**src/rtl/challenge_scheduler.sv**
```systemverilog
// challenge_scheduler: round-robin arbiter sharing one 16-bit challenge LFSR among requesters
//
// Ports:
//   clk, rst     clock; synchronous active-high reset
//   req          level request per requester
//   lfsr_random  current LFSR state
//   lfsr_enable  LFSR shift strobe, high for every STEP cycle
//   chal_valid   challenge offered to the current owner
//   chal_grant   one-hot owner of the offered challenge, zero when idle
//   chal_data    challenge word latched after the final shift
//   chal_ready   owner accepts; handshake is chal_valid && chal_ready
//   busy         scheduler is not idle
//
// Optional feature: define CHALLENGE_REPEAT_CHECK_EN to re-step the LFSR whenever the
// freshly latched word equals the last word that was actually handed out.
module challenge_scheduler #(
    parameter int N_REQ = 4,
    parameter int STEPS = 16
) (
    input  logic             clk,
    input  logic             rst,
    input  logic [N_REQ-1:0] req,
    input  logic [15:0]      lfsr_random,
    output logic             lfsr_enable,
    output logic             chal_valid,
    output logic [N_REQ-1:0] chal_grant,
    output logic [15:0]      chal_data,
    input  logic             chal_ready,
    output logic             busy
);
    localparam int PW = $clog2(N_REQ);

    typedef enum logic [1:0] {IDLE, STEP, LATCH, OFFER} state_t;

    state_t           state;
    logic [PW-1:0]    rr_ptr;
    logic [PW-1:0]    win;
    logic [PW-1:0]    pick;
    logic [N_REQ-1:0] grant;
    logic [7:0]       step_cnt;
    int               idx;
`ifdef CHALLENGE_REPEAT_CHECK_EN
    logic [15:0]      last_issued;
`endif

    // Scan downward so the lowest offset from rr_ptr is the one left standing.
    always_comb begin
        pick = '0;
        idx  = 0;
        for (int i = N_REQ - 1; i >= 0; i--) begin
            idx = (int'(rr_ptr) + i) % N_REQ;
            if (req[idx[PW-1:0]]) pick = idx[PW-1:0];
        end
    end

    // The LFSR sees one shift per STEP cycle, so the strobe is decoded straight from state.
    assign lfsr_enable = state == STEP;

    always_ff @(posedge clk) begin
        if (rst) begin
            state       <= IDLE;
            rr_ptr      <= '0;
            win         <= '0;
            grant       <= '0;
            step_cnt    <= '0;
            chal_valid  <= 1'b0;
            chal_grant  <= '0;
            chal_data   <= '0;
            busy        <= 1'b0;
`ifdef CHALLENGE_REPEAT_CHECK_EN
            last_issued <= '0;
`endif
        end else begin
            case (state)
                IDLE: begin
                    if (|req) begin
                        win      <= pick;
                        grant    <= N_REQ'(1) << pick;
                        step_cnt <= 8'(STEPS);
                        busy     <= 1'b1;
                        state    <= STEP;
                    end
                end
                STEP: begin
                    step_cnt <= step_cnt - 8'd1;
                    if (step_cnt == 8'd1) state <= LATCH;
                end
                LATCH: begin
`ifdef CHALLENGE_REPEAT_CHECK_EN
                    if (lfsr_random == last_issued) begin
                        step_cnt <= 8'd1;
                        state    <= STEP;
                    end else begin
                        chal_data  <= lfsr_random;
                        chal_valid <= 1'b1;
                        chal_grant <= grant;
                        state      <= OFFER;
                    end
`else
                    chal_data  <= lfsr_random;
                    chal_valid <= 1'b1;
                    chal_grant <= grant;
                    state      <= OFFER;
`endif
                end
                OFFER: begin
                    // Handshake and abort both release the slot; only a handshake records the word.
                    if (chal_ready || !(|(req & grant))) begin
                        chal_valid <= 1'b0;
                        chal_grant <= '0;
                        busy       <= 1'b0;
                        rr_ptr     <= (win == PW'(N_REQ - 1)) ? '0 : win + PW'(1);
                        state      <= IDLE;
`ifdef CHALLENGE_REPEAT_CHECK_EN
                        if (chal_ready) last_issued <= chal_data;
`endif
                    end
                end
                default: state <= IDLE;
            endcase
        end
    end
endmodule

```
**config.mk**
```make
export PLATFORM = asap7
export DESIGN_NAME = challenge_scheduler
export DESIGN_NICKNAME = d
export VERILOG_FILES = /design/src/rtl/challenge_scheduler.sv
export SDC_FILE = /design/constraint.sdc
export NUM_CORES = 1
export LEC_CHECK = 0
export ABC_CLOCK_PERIOD_IN_PS = 730
export BUFFER_PORTS_ARGS = -buffer_cell BUFx3_ASAP7_75t_R
export CORE_ASPECT_RATIO = 1.4
export CORE_MARGIN = 1
export CORE_UTILIZATION = 40
export CORNER = WC
export DETAILED_ROUTE_END_ITERATION = 16
export GPL_ROUTABILITY_DRIVEN = 0
export SLEW_MARGIN = 20
export SYNTH_ARGS = -nofsm -noshare
export SYNTH_HDL_FRONTEND = slang
export SYNTH_SLANG_ARGS = --single-unit
export TNS_END_PERCENT = 50
```
**constraint.sdc**
```tcl
# times in ps, capacitances in fF
create_clock -name clk -period 730 [get_ports clk]
set_input_delay 73 -clock clk [delete_from_list [all_inputs] [get_ports clk]]
set_output_delay 73 -clock clk [all_outputs]
set_load 3 [all_outputs]
```
==> out/summary.log, run 1 <==
qor: outcome.outcome completed
qor: route.first_iter_violations 47
qor: route.route.final.wire_length 524 um
qor: final_layout.drive_above_1_share 0.3775
qor: worst_setup_path.crit_required 789 ps
qor: sta.setup_viol_count_final 0
qor: route.routed_m2_length 201 um
qor: sta.transition_time_at_the_pin_with_the_least_slew_margin 221.6 ps
qor: final_layout.most-common-layout-cells 45 x BUFx3, 40 x DFFHQNx1, 32 x INVx1
qor: route.dr.pass1.iters 3
qor: route.drt.antenna.violating_nets 0
qor: clock_tree.tritoncts_buffer_count 5
qor: synth.number_of_flip_flops_and_latches_in_the_synthesized_netlist 40
qor: die.fp.coreArea 68.76 um2
qor: clock_tree.post_cts_resized 0
qor: clock_tree.cts.reportedPaths.clkPinSlew 60 ps
qor: synth.synthAdderAreaFrac 0
qor: clock_tree.insertion_delay 81 ps
qor: synth.synth_compound_area_frac 0.3002
qor: power.power.switching_fraction 0.2738
qor: worst_setup_path.arrival 493 ps
qor: power.leakage 0.4311 uW
qor: synth.synth_largest_area_cell DFFHQNx1
qor: clock_tree.clk_root_buffer_cell BUFx2
qor: global_route.track_usage 0.05883
qor: synth.synth-xor-area-share 0.005607
qor: route.post_drt_via_cell_ratio 6.221
qor: die.die_x 9.147 um
qor: route.m4WireLength 33 um
qor: worst_setup_path.setup.worst_path.end_class flip-flop
qor: final_layout.commonest_non_fill_non_tap_cell_in_the_layout BUFx3
qor: place.buffer_ports.inserted 45
qor: power.p_int 85.34 uW
qor: sta.final_hold_viol_count 0
qor: place.postPlaceCellArea 32.06 um2
qor: global_route.vias_in_the_first_global_route 1882
qor: sta.finalClockSkew 8.829 ps
qor: clock_tree.clock-sinks 40
qor: power.netSwitchingPower 32.34 uW
qor: route.m3_wirelength 262 um
qor: final_layout.area_delta_synth_final 15.19%
qor: die.num_rows 36
qor: synth.mappedNetlistNets 252
qor: route.post_drt_wl_per_cell 1.632 um
qor: place.dp_hpwl 390.2 um
qor: final_layout.layout.nets 271
qor: clock_tree.ctsLongestPathBuffers 2
qor: power.power_density 3584 mW/mm2
qor: clock_tree.ctsHoldBuffers 0
qor: sta.period_share 0.5955
qor: sta.hold_slack 26.51 ps
qor: power.max-vdd-ir-drop 0.9355 mV
qor: synth.synthArstFlopShare 0
qor: sta.fin_setup_tns 0 ps
qor: worst_setup_path.crit_path_max_fanout 25
qor: die.start_util 0.4160
qor: clock_tree.post-cts-setup-buffer-count 0
qor: power.share_comb_of_total_power 0.214
qor: synth.post-synth-top-area-fraction 0.4077
qor: synth.ys_types 31
qor: final_layout.multi_input_comb_area 12.77 um2
qor: final_layout.finalInstanceArea 32.95 um2
qor: final_layout.fillCellCount 360
qor: die.die_height 12.01 um
qor: synth.ys_dominant_reg_cell DFFHQNx1
qor: synth.ys_top_cells_by_area DFFHQNx1 41%, AO21x1 9.2%, OA211x2 9.0%
qor: die.top_level_pins 46
qor: sta.maxClockFrequency 2300 MHz
qor: synth.synth.yosys.seq_area_share 0.4077
qor: route.drc 0
qor: sta.min_period 434.7 ps
qor: sta.rsz_0062_raised_after_global_routing no
qor: power.power.sequential.fraction 0.506
qor: final_layout.antenna-diode-count 0
qor: sta.timing.final.max_slew_violations 0
qor: power.clkPwrFrac 0.279
qor: synth.synth_cells 229
qor: synth.synth-simple-area-share 0.1407
qor: clock_tree.tritoncts_clock_tree built
qor: global_route.grt_first_pass_wirelength 855 um
qor: synth.synth_area_per_cell 0.1249 um2
qor: worst_setup_path.start_kind flip-flop
qor: sta.max-slew-margin-rel 0.3076
qor: global_route.pin_count_of_the_biggest_net_entering_global_routing 26
qor: synth.synth_comb_area_leader compound AO/OA/AOI/OAI gates
qor: worst_setup_path.timing_worst_setup_path_type flip-flop to flip-flop
qor: min_path.hold_path.class input pin to flip-flop
qor: die.dieArea 109.8 um2
qor: job.drv.max_cap_violation_count 0
qor: synth.netlist_area 28.61 um2
qor: route.vias 1997
qor: clock_tree.level_count_of_the_clock_h_tree 2
qor: final_layout.sequential_cell_area 11.66 um2
qor: synth.synthesis.yosys.warnings 1
qor: global_route.global_route.overflow_total 0
## cells in the mapped netlist, types with 3 or more instances
| library cell | number |
|---|---|
| NAND2x1 | 6 |
| OA211x2 | 22 |
| AND3x1 | 3 |
| OR3x1 | 8 |
| AO21x1 | 30 |
| OA22x2 | 3 |
| AOI211x1 | 3 |
| OA21x2 | 3 |
| NOR2x1 | 9 |
| AOI21x1 | 11 |
| DFFHQNx1 | 40 |
| BUFx2 | 30 |
| AND2x2 | 5 |
| INVx1 | 32 |
| AND4x1 | 3 |
## stage by stage
step / power (uW) / worst slack [ps] / instances / util
global route: 121.6 / 272.0 / 321 / 0.4792
finish: 118.1 / 295.3 / 321 / 0.4792
detailed placement: 87.37 / 303.6 / 313 / 0.4663
CTS: 118.5 / 296.4 / 321 / 0.4792
floorplan: 83.65 / 365.3 / 229 / -
global placement: 87.38 / 305.0 / 313 / 0.4663
## power groups by stage
stage	sequential, uW	combinational, uW	clock, uW
5_1_grt	60.1	26.5	34.9
3_3_place_gp	62.1	25.3	0
6_report	59.8	25.3	33.0
2_1_floorplan	61.5	22.2	0
3_5_place_dp	62.0	25.3	0
4_1_cts	59.8	25.4	33.2
## flip-flops by register name, summed over array words and instances, names as in the netlist
name	count
chal_valid	1
win	2
busy	1
chal_grant	4
chal_data	16
grant	4
rr_ptr	2
state	2
step_cnt	8
## area by class of cell
class | count | area share
timing repair buffer | 46 | 0.1217
multi-input combinational | 121 | 0.3876
sequential | 40 | 0.3540
tap | 72 | 0.06372
inverter | 34 | 0.04602
clock buffer | 8 | 0.02699
## kinds of logic after synthesis
logic type | Yosys count
compound gates | 78
xor+xnor | 1
buf+inv | 68
flops | 40
simple gates | 42
## per-layer routing
metal	global-route usage	part of all wire	up-vias
M1	-	-	799
M2	0.1222	0.38	1069
M3	0.1200	0.50	101
M4	0.02038	0.063	28
M5	0.02402	0.048	0
M6	0	0	0
M7	0	0	-
## critical path, cell delays in order, from the launching register on
cell and delay (ps):
DFFHQNx1 133, INVx2 87, NAND2x1 119, OA211x2 71
## final timing paths
kind                            cells after the start       endpoint       start  slack [ps]
worst min-delay path                                2  chal_grant[2]         rst          27
worst max register to register                      3   chal_data[1]    state[1]         295
worst min register to register                      1     chal_valid  chal_valid          79
worst max-delay path                                3   chal_data[1]    state[1]         295
Power figures use the tool's default switching activity.
==> run 2, diff against run 1 <==
Settings changed: ABC_CLOCK_PERIOD_IN_PS 730 to 410.
Clock period 730 ps to 410 ps, I/O delays scaled along.
==> run 2 against run 1 <==
Net effect:
- final cell count is 6.2% higher
- first-iteration DRC count is 13% lower
- largest cell class unchanged
- critical path depth is the same
- clock skew is 0.17 ps lower
- critical path type is now flip-flop to output port
- clock power increased by 44%
- largest power group unchanged
==> out/summary.log, run 2 (synthesis gave the netlist of run 1 again) <==
qor: outcome.outcome completed
qor: place.dp_hpwl 403.6 um
qor: global_route.vias_in_the_first_global_route 1987
qor: worst_setup_path.regToRegStartpoint state[0]
qor: worst_setup_path.cp_cell_sequence INVx2 -> AND2x2 -> BUFx3
qor: clock_tree.cts.reportedPaths.clkPinSlew 54 ps
qor: place.postPlaceCellArea 32.43 um2
qor: power.power_density 5900 mW/mm2
qor: global_route.track_usage 0.06159
qor: worst_setup_path.start_kind flip-flop
qor: place.buffer_ports.inserted 45
qor: final_layout.antenna-diode-count 0
qor: worst_setup_path.setup.worst_path.end_class output port
qor: sta.post-route-worst-setup-slack 46.31 ps
qor: global_route.pin_count_of_the_biggest_net_entering_global_routing 21
qor: route.first_iter_violations 41
qor: power.max-vdd-ir-drop 1.799 mV
qor: route.post_drt_via_cell_ratio 5.965
qor: final_layout.layout.nets 292
qor: worst_setup_path.crit_buf_inv 2
qor: clock_tree.tritoncts_clock_tree built
qor: route.dr.pass1.iters 2
qor: worst_setup_path.crit_path_max_incr_delay 108 ps
qor: min_path.hold_path.class input pin to flip-flop
qor: route.vias 2034
qor: final_layout.commonest_non_fill_non_tap_cell_in_the_layout BUFx3
qor: die.die_x 9.147 um
qor: power.leakage 0.4473 uW
qor: worst_setup_path.worst_r2r_endpoint state[1]
qor: worst_setup_path.slowest_cell_on_crit_path DFFHQNx1
qor: place.pre_cts_slack 75.91 ps
qor: global_route.global_route.overflow_total 0
qor: clock_tree.insertion_delay 79 ps
qor: clock_tree.level_count_of_the_clock_h_tree 2
qor: die.dieArea 109.8 um2
qor: final_layout.largest_register_ff_count 16
qor: sta.period_share 0.8870
qor: sta.finalClockSkew 8.661 ps
qor: global_route.top_usage_layer M3
qor: sta.fin_setup_tns 0 ps
qor: route.drt.antenna.violating_nets 0
qor: worst_setup_path.crit_path_max_fanout 9
qor: global_route.grt_first_pass_wirelength 897 um
qor: sta.final_hold_viol_count 0
qor: sta.timing.final.max_slew_violations 0
qor: final_layout.reg.largest.list chal_data: 16 flops, step_cnt: 8 flops
qor: die.num_rows 36
qor: worst_setup_path.crit_required 369 ps
qor: clock_tree.ctsHoldBuffers 10
qor: clock_tree.ctsLongestPathBuffers 2
qor: final_layout.layout.cells.non_filler 341
qor: clock_tree.clk_root_buffer_cell BUFx2
qor: clock_tree.post_cts_resized 0
qor: worst_setup_path.arrival 323 ps
qor: sta.maxClockFrequency 2750 MHz
qor: final_layout.regMostFlops chal_data
qor: die.fp.coreArea 68.76 um2
qor: route.drc 0
qor: clock_tree.post-cts-setup-buffer-count 0
qor: worst_setup_path.regToRegSetupSlack 68 ps
qor: worst_setup_path.critical_path.top_delay_family flip-flops
qor: route.route.final.wire_length 546 um
qor: final_layout.area_delta_synth_final 19.67%
qor: die.die_height 12.01 um
qor: sta.max-slew-margin-rel 0.4197
qor: sta.min_period 363.7 ps
qor: die.start_util 0.4160
qor: clock_tree.tritoncts_buffer_count 5
qor: final_layout.finalInstanceArea 34.23 um2
qor: route.post_drt_wl_per_cell 1.601 um
qor: final_layout.drive_above_1_share 0.4238
qor: min_path.min_delay_worst_endpoint win[1]
qor: worst_setup_path.timing_worst_setup_path_type flip-flop to output port
qor: place.placed_cells 318
qor: global_route.grt.m2_usage 0.1291
qor: min_path.hold_path_depth 3
qor: global_route.grtUsagem3 0.1300
qor: die.top_level_pins 46
qor: job.drv.max_cap_violation_count 0
qor: clock_tree.clock-sinks 40
qor: worst_setup_path.r2r.worst_path.cells 4
qor: final_layout.multi_input_comb_area 12.77 um2
qor: final_layout.fillCellCount 377
qor: global_route.grt_util_m4 0.01565
qor: final_layout.most-common-layout-cells 45 x BUFx3, 40 x DFFHQNx1, 32 x INVx1
qor: sta.setup_viol_count_final 0
qor: sta.transition_time_at_the_pin_with_the_least_slew_margin 185.7 ps
qor: min_path.worst_min_delay_path_startpoint rst
qor: final_layout.sequential_cell_area 11.66 um2
qor: sta.rsz_0062_raised_after_global_routing no
run 2: final cells by class:
class,instances,area share
multi-input combinational,121,0.3731
sequential,40,0.3407
clock buffer,7,0.01874
timing repair buffer,67,0.1618
tap,72,0.06133
inverter,34,0.04429
run 2: worst max-delay path by stage:
stage / cells after the start / startpoint / endpoint / slack (ps)
after floorplan: 6 / state[0] / state[1] / 45
after global placement: 4 / state[0] / state[1] / 79
after detailed placement: 4 / state[0] / state[1] / 76
after CTS: 3 / state[0] / lfsr_enable / 42
after global routing: 3 / state[0] / lfsr_enable / 27
final: 3 / state[0] / lfsr_enable / 46
run 2: tightest hold or removal path, stage by stage:
cell and delay, ps:
BUFx3 19, INVx1 30, OA21x2 37
run 2: through the flow:
| step | total power, uW | utilization | hold slack, ps |
|---|---|---|---|
| after floorplan | 148.6 | - | 75.98 |
| after global placement | 156.5 | 0.4716 | 78.72 |
| after detailed placement | 156.4 | 0.4716 | 80.07 |
| after CTS | 202.4 | 0.4915 | 0.03833 |
| after global routing | 208.9 | 0.4979 | 18.24 |
| final | 202.0 | 0.4979 | 20.24 |
run 2: report_power, final:
group | internal, uW | total, uW | switching, uW
Combinational | 24.2 | 48.0 | 23.5
Sequential | 101 | 106 | 5.68
Clock | 19.6 | 47.5 | 27.9
Total | 144 | 202 | 57.1
run 2: metal layers:
metal | routed length, um | part of all wire
M7 | 0 | 0
M6 | 0 | 0
M5 | 25 | 0.046
M4 | 31 | 0.057
M3 | 273 | 0.50
M2 | 215 | 0.39
==> run 3, diff against run 2 <==
Settings changed: BUFFER_PORTS_ARGS -buffer_cell BUFx3_ASAP7_75t_R to unset, CTS_BUF_LIST set to BUFx2_ASAP7_75t_R, DONT_BUFFER_PORTS set to 1.
==> run 3 against run 2 <==
Net effect:
- clock-buffer cell count fell by 2
- core utilization fell by 4.2 points
- largest cell class unchanged
- fmax fell by 4.7%
- critical endpoint is now chal_data[13]
==> out/summary.log, run 3 (synthesis gave the netlist of run 1 again) <==
qor: outcome.outcome completed
qor: power.max-vdd-ir-drop 1.182 mV
qor: final_layout.sequential_cell_area 11.66 um2
qor: global_route.vias_in_the_first_global_route 1898
qor: worst_setup_path.regToRegSetupSlack 28 ps
qor: final_layout.reg.largest.list chal_data: 16 flops, step_cnt: 8 flops
qor: final_layout.layout.cells.non_filler 312
qor: clock_tree.tritoncts_clock_tree built
qor: die.start_util 0.4160
qor: final_layout.area_delta_synth_final 9.582%
qor: final_layout.regMostFlops chal_data
qor: route.first_iter_violations 62
qor: sta.rsz_0062_raised_after_global_routing no
qor: sta.finalClockSkew 10.04 ps
qor: route.post_drt_via_cell_ratio 6.186
qor: clock_tree.clock-sinks 40
qor: worst_setup_path.timing_worst_setup_path_type flip-flop to flip-flop
qor: worst_setup_path.start_kind flip-flop
qor: die.num_rows 36
qor: power.power_density 6044 mW/mm2
qor: place.buffer_ports.inserted 0
qor: final_layout.fillCellCount 381
qor: global_route.global_route.overflow_total 0
qor: worst_setup_path.setup.worst_path.end_class flip-flop
qor: sta.setup_viol_count_final 0
qor: sta.fin_setup_tns 0 ps
qor: die.dieArea 109.8 um2
qor: sta.transition_time_at_the_pin_with_the_least_slew_margin 184.2 ps
qor: place.dp_hpwl 385.6 um
qor: route.drt.antenna.violating_nets 0
qor: clock_tree.cts.reportedPaths.clkPinSlew 60 ps
qor: clock_tree.level_count_of_the_clock_h_tree 2
qor: min_path.hold_path.class input pin to flip-flop
qor: final_layout.multi_input_comb_area 12.77 um2
qor: route.drc 0
qor: die.die_height 12.01 um
qor: final_layout.largest_register_ff_count 16
qor: power.leakage 0.3768 uW
qor: sta.period_share 0.9310
qor: route.post_drt_wl_per_cell 1.696 um
qor: job.drv.max_cap_violation_count 0
qor: route.vias 1930
qor: clock_tree.ctsHoldBuffers 33
qor: final_layout.commonest_non_fill_non_tap_cell_in_the_layout BUFx2
qor: final_layout.layout.nets 263
qor: route.route.final.wire_length 529 um
qor: global_route.pin_count_of_the_biggest_net_entering_global_routing 23
qor: clock_tree.ctsLongestPathBuffers 2
qor: die.top_level_pins 46
qor: worst_setup_path.crit_path_max_fanout 22
qor: final_layout.antenna-diode-count 0
qor: global_route.grt_first_pass_wirelength 856 um
qor: worst_setup_path.arrival 445 ps
qor: route.dr.pass1.iters 3
qor: clock_tree.clk_root_buffer_cell BUFx2
qor: clock_tree.post_cts_resized 0
qor: worst_setup_path.crit_required 474 ps
qor: clock_tree.post-cts-setup-buffer-count 0
qor: die.fp.coreArea 68.76 um2
qor: final_layout.most-common-layout-cells 42 x BUFx2, 40 x DFFHQNx1, 32 x INVx1
qor: clock_tree.tritoncts_buffer_count 5
qor: sta.max-slew-margin-rel 0.4244
qor: place.placed_cells 271
qor: sta.final_hold_viol_count 0
qor: sta.maxClockFrequency 2620 MHz
qor: clock_tree.insertion_delay 82 ps
qor: global_route.track_usage 0.05886
qor: sta.min_period 381.7 ps
qor: final_layout.drive_above_1_share 0.3542
qor: sta.timing.final.max_slew_violations 0
qor: die.die_x 9.147 um
## run 3: cell count changes in the layout (fill, tap and decap cells not counted)
| cell | previous run | this run |
|---|---|---|
| BUFx3 | 45 | 1 |
| BUFx2 | 28 | 42 |
| INVx3 | 0 | 2 |
| BUFx10 | 1 | 0 |
## run 3: metal layers
layer | up-vias | wire, um | track usage | share of wire
M1 | 782 | - | - | -
M2 | 1030 | 201 | 0.1153 | 0.38
M3 | 91 | 264 | 0.1267 | 0.50
M4 | 27 | 37 | 0.02111 | 0.070
M5 | 0 | 26 | 0.02252 | 0.049
M6 | 0 | 0 | 0 | 0
M7 | - | 0 | 0 | 0
## run 3: where the power goes
part	internal, uW	switching [uW]	total (uW)
Clock	11.5	29.7	41.2
Sequential	101	5.52	106
Combinational	19.7	22.0	41.9
## run 3: worst paths after layout
check                           startpoint       endpoint  cells after the start
worst max-delay path              state[0]  chal_data[13]                      4
worst min-delay path                   rst  chal_grant[0]                      2
worst max register to register    state[0]  chal_data[13]                      4
worst min register to register  chal_valid     chal_valid                      1
## run 3: through the flow
stage / area [um2] / util / setup slack, ps / hold WS, ps / total power (uW)
2_1_floorplan: 28.61 / - / 45.32 / 75.98 / 148.6
3_3_place_gp: 28.36 / 0.4124 / 56.72 / 36.39 / 147.6
3_5_place_dp: 28.36 / 0.4124 / 54.83 / 36.52 / 147.6
4_1_cts: 31.27 / 0.4548 / 26.58 / 3.011 / 190.3
5_1_grt: 31.35 / 0.4559 / 12.40 / 8.018 / 196.0
6_report: 31.35 / 0.4559 / 28.28 / 10.36 / 189.5
## run 3: area by class of cell
class	count	share of cell area
multi-input cells	121	0.4074
flip-flops and latches	40	0.3721
repair buffers	38	0.08884
well taps	72	0.06698
inverters	34	0.04837
clock buffers	5	0.01163
clock inverters	2	0.004651
## run 3: critical path: stages (launching register included)
cell and delay, ps:
DFFHQNx1 96, BUFx3 62, NAND2x1 105, OA211x2 72, BUFx2 29
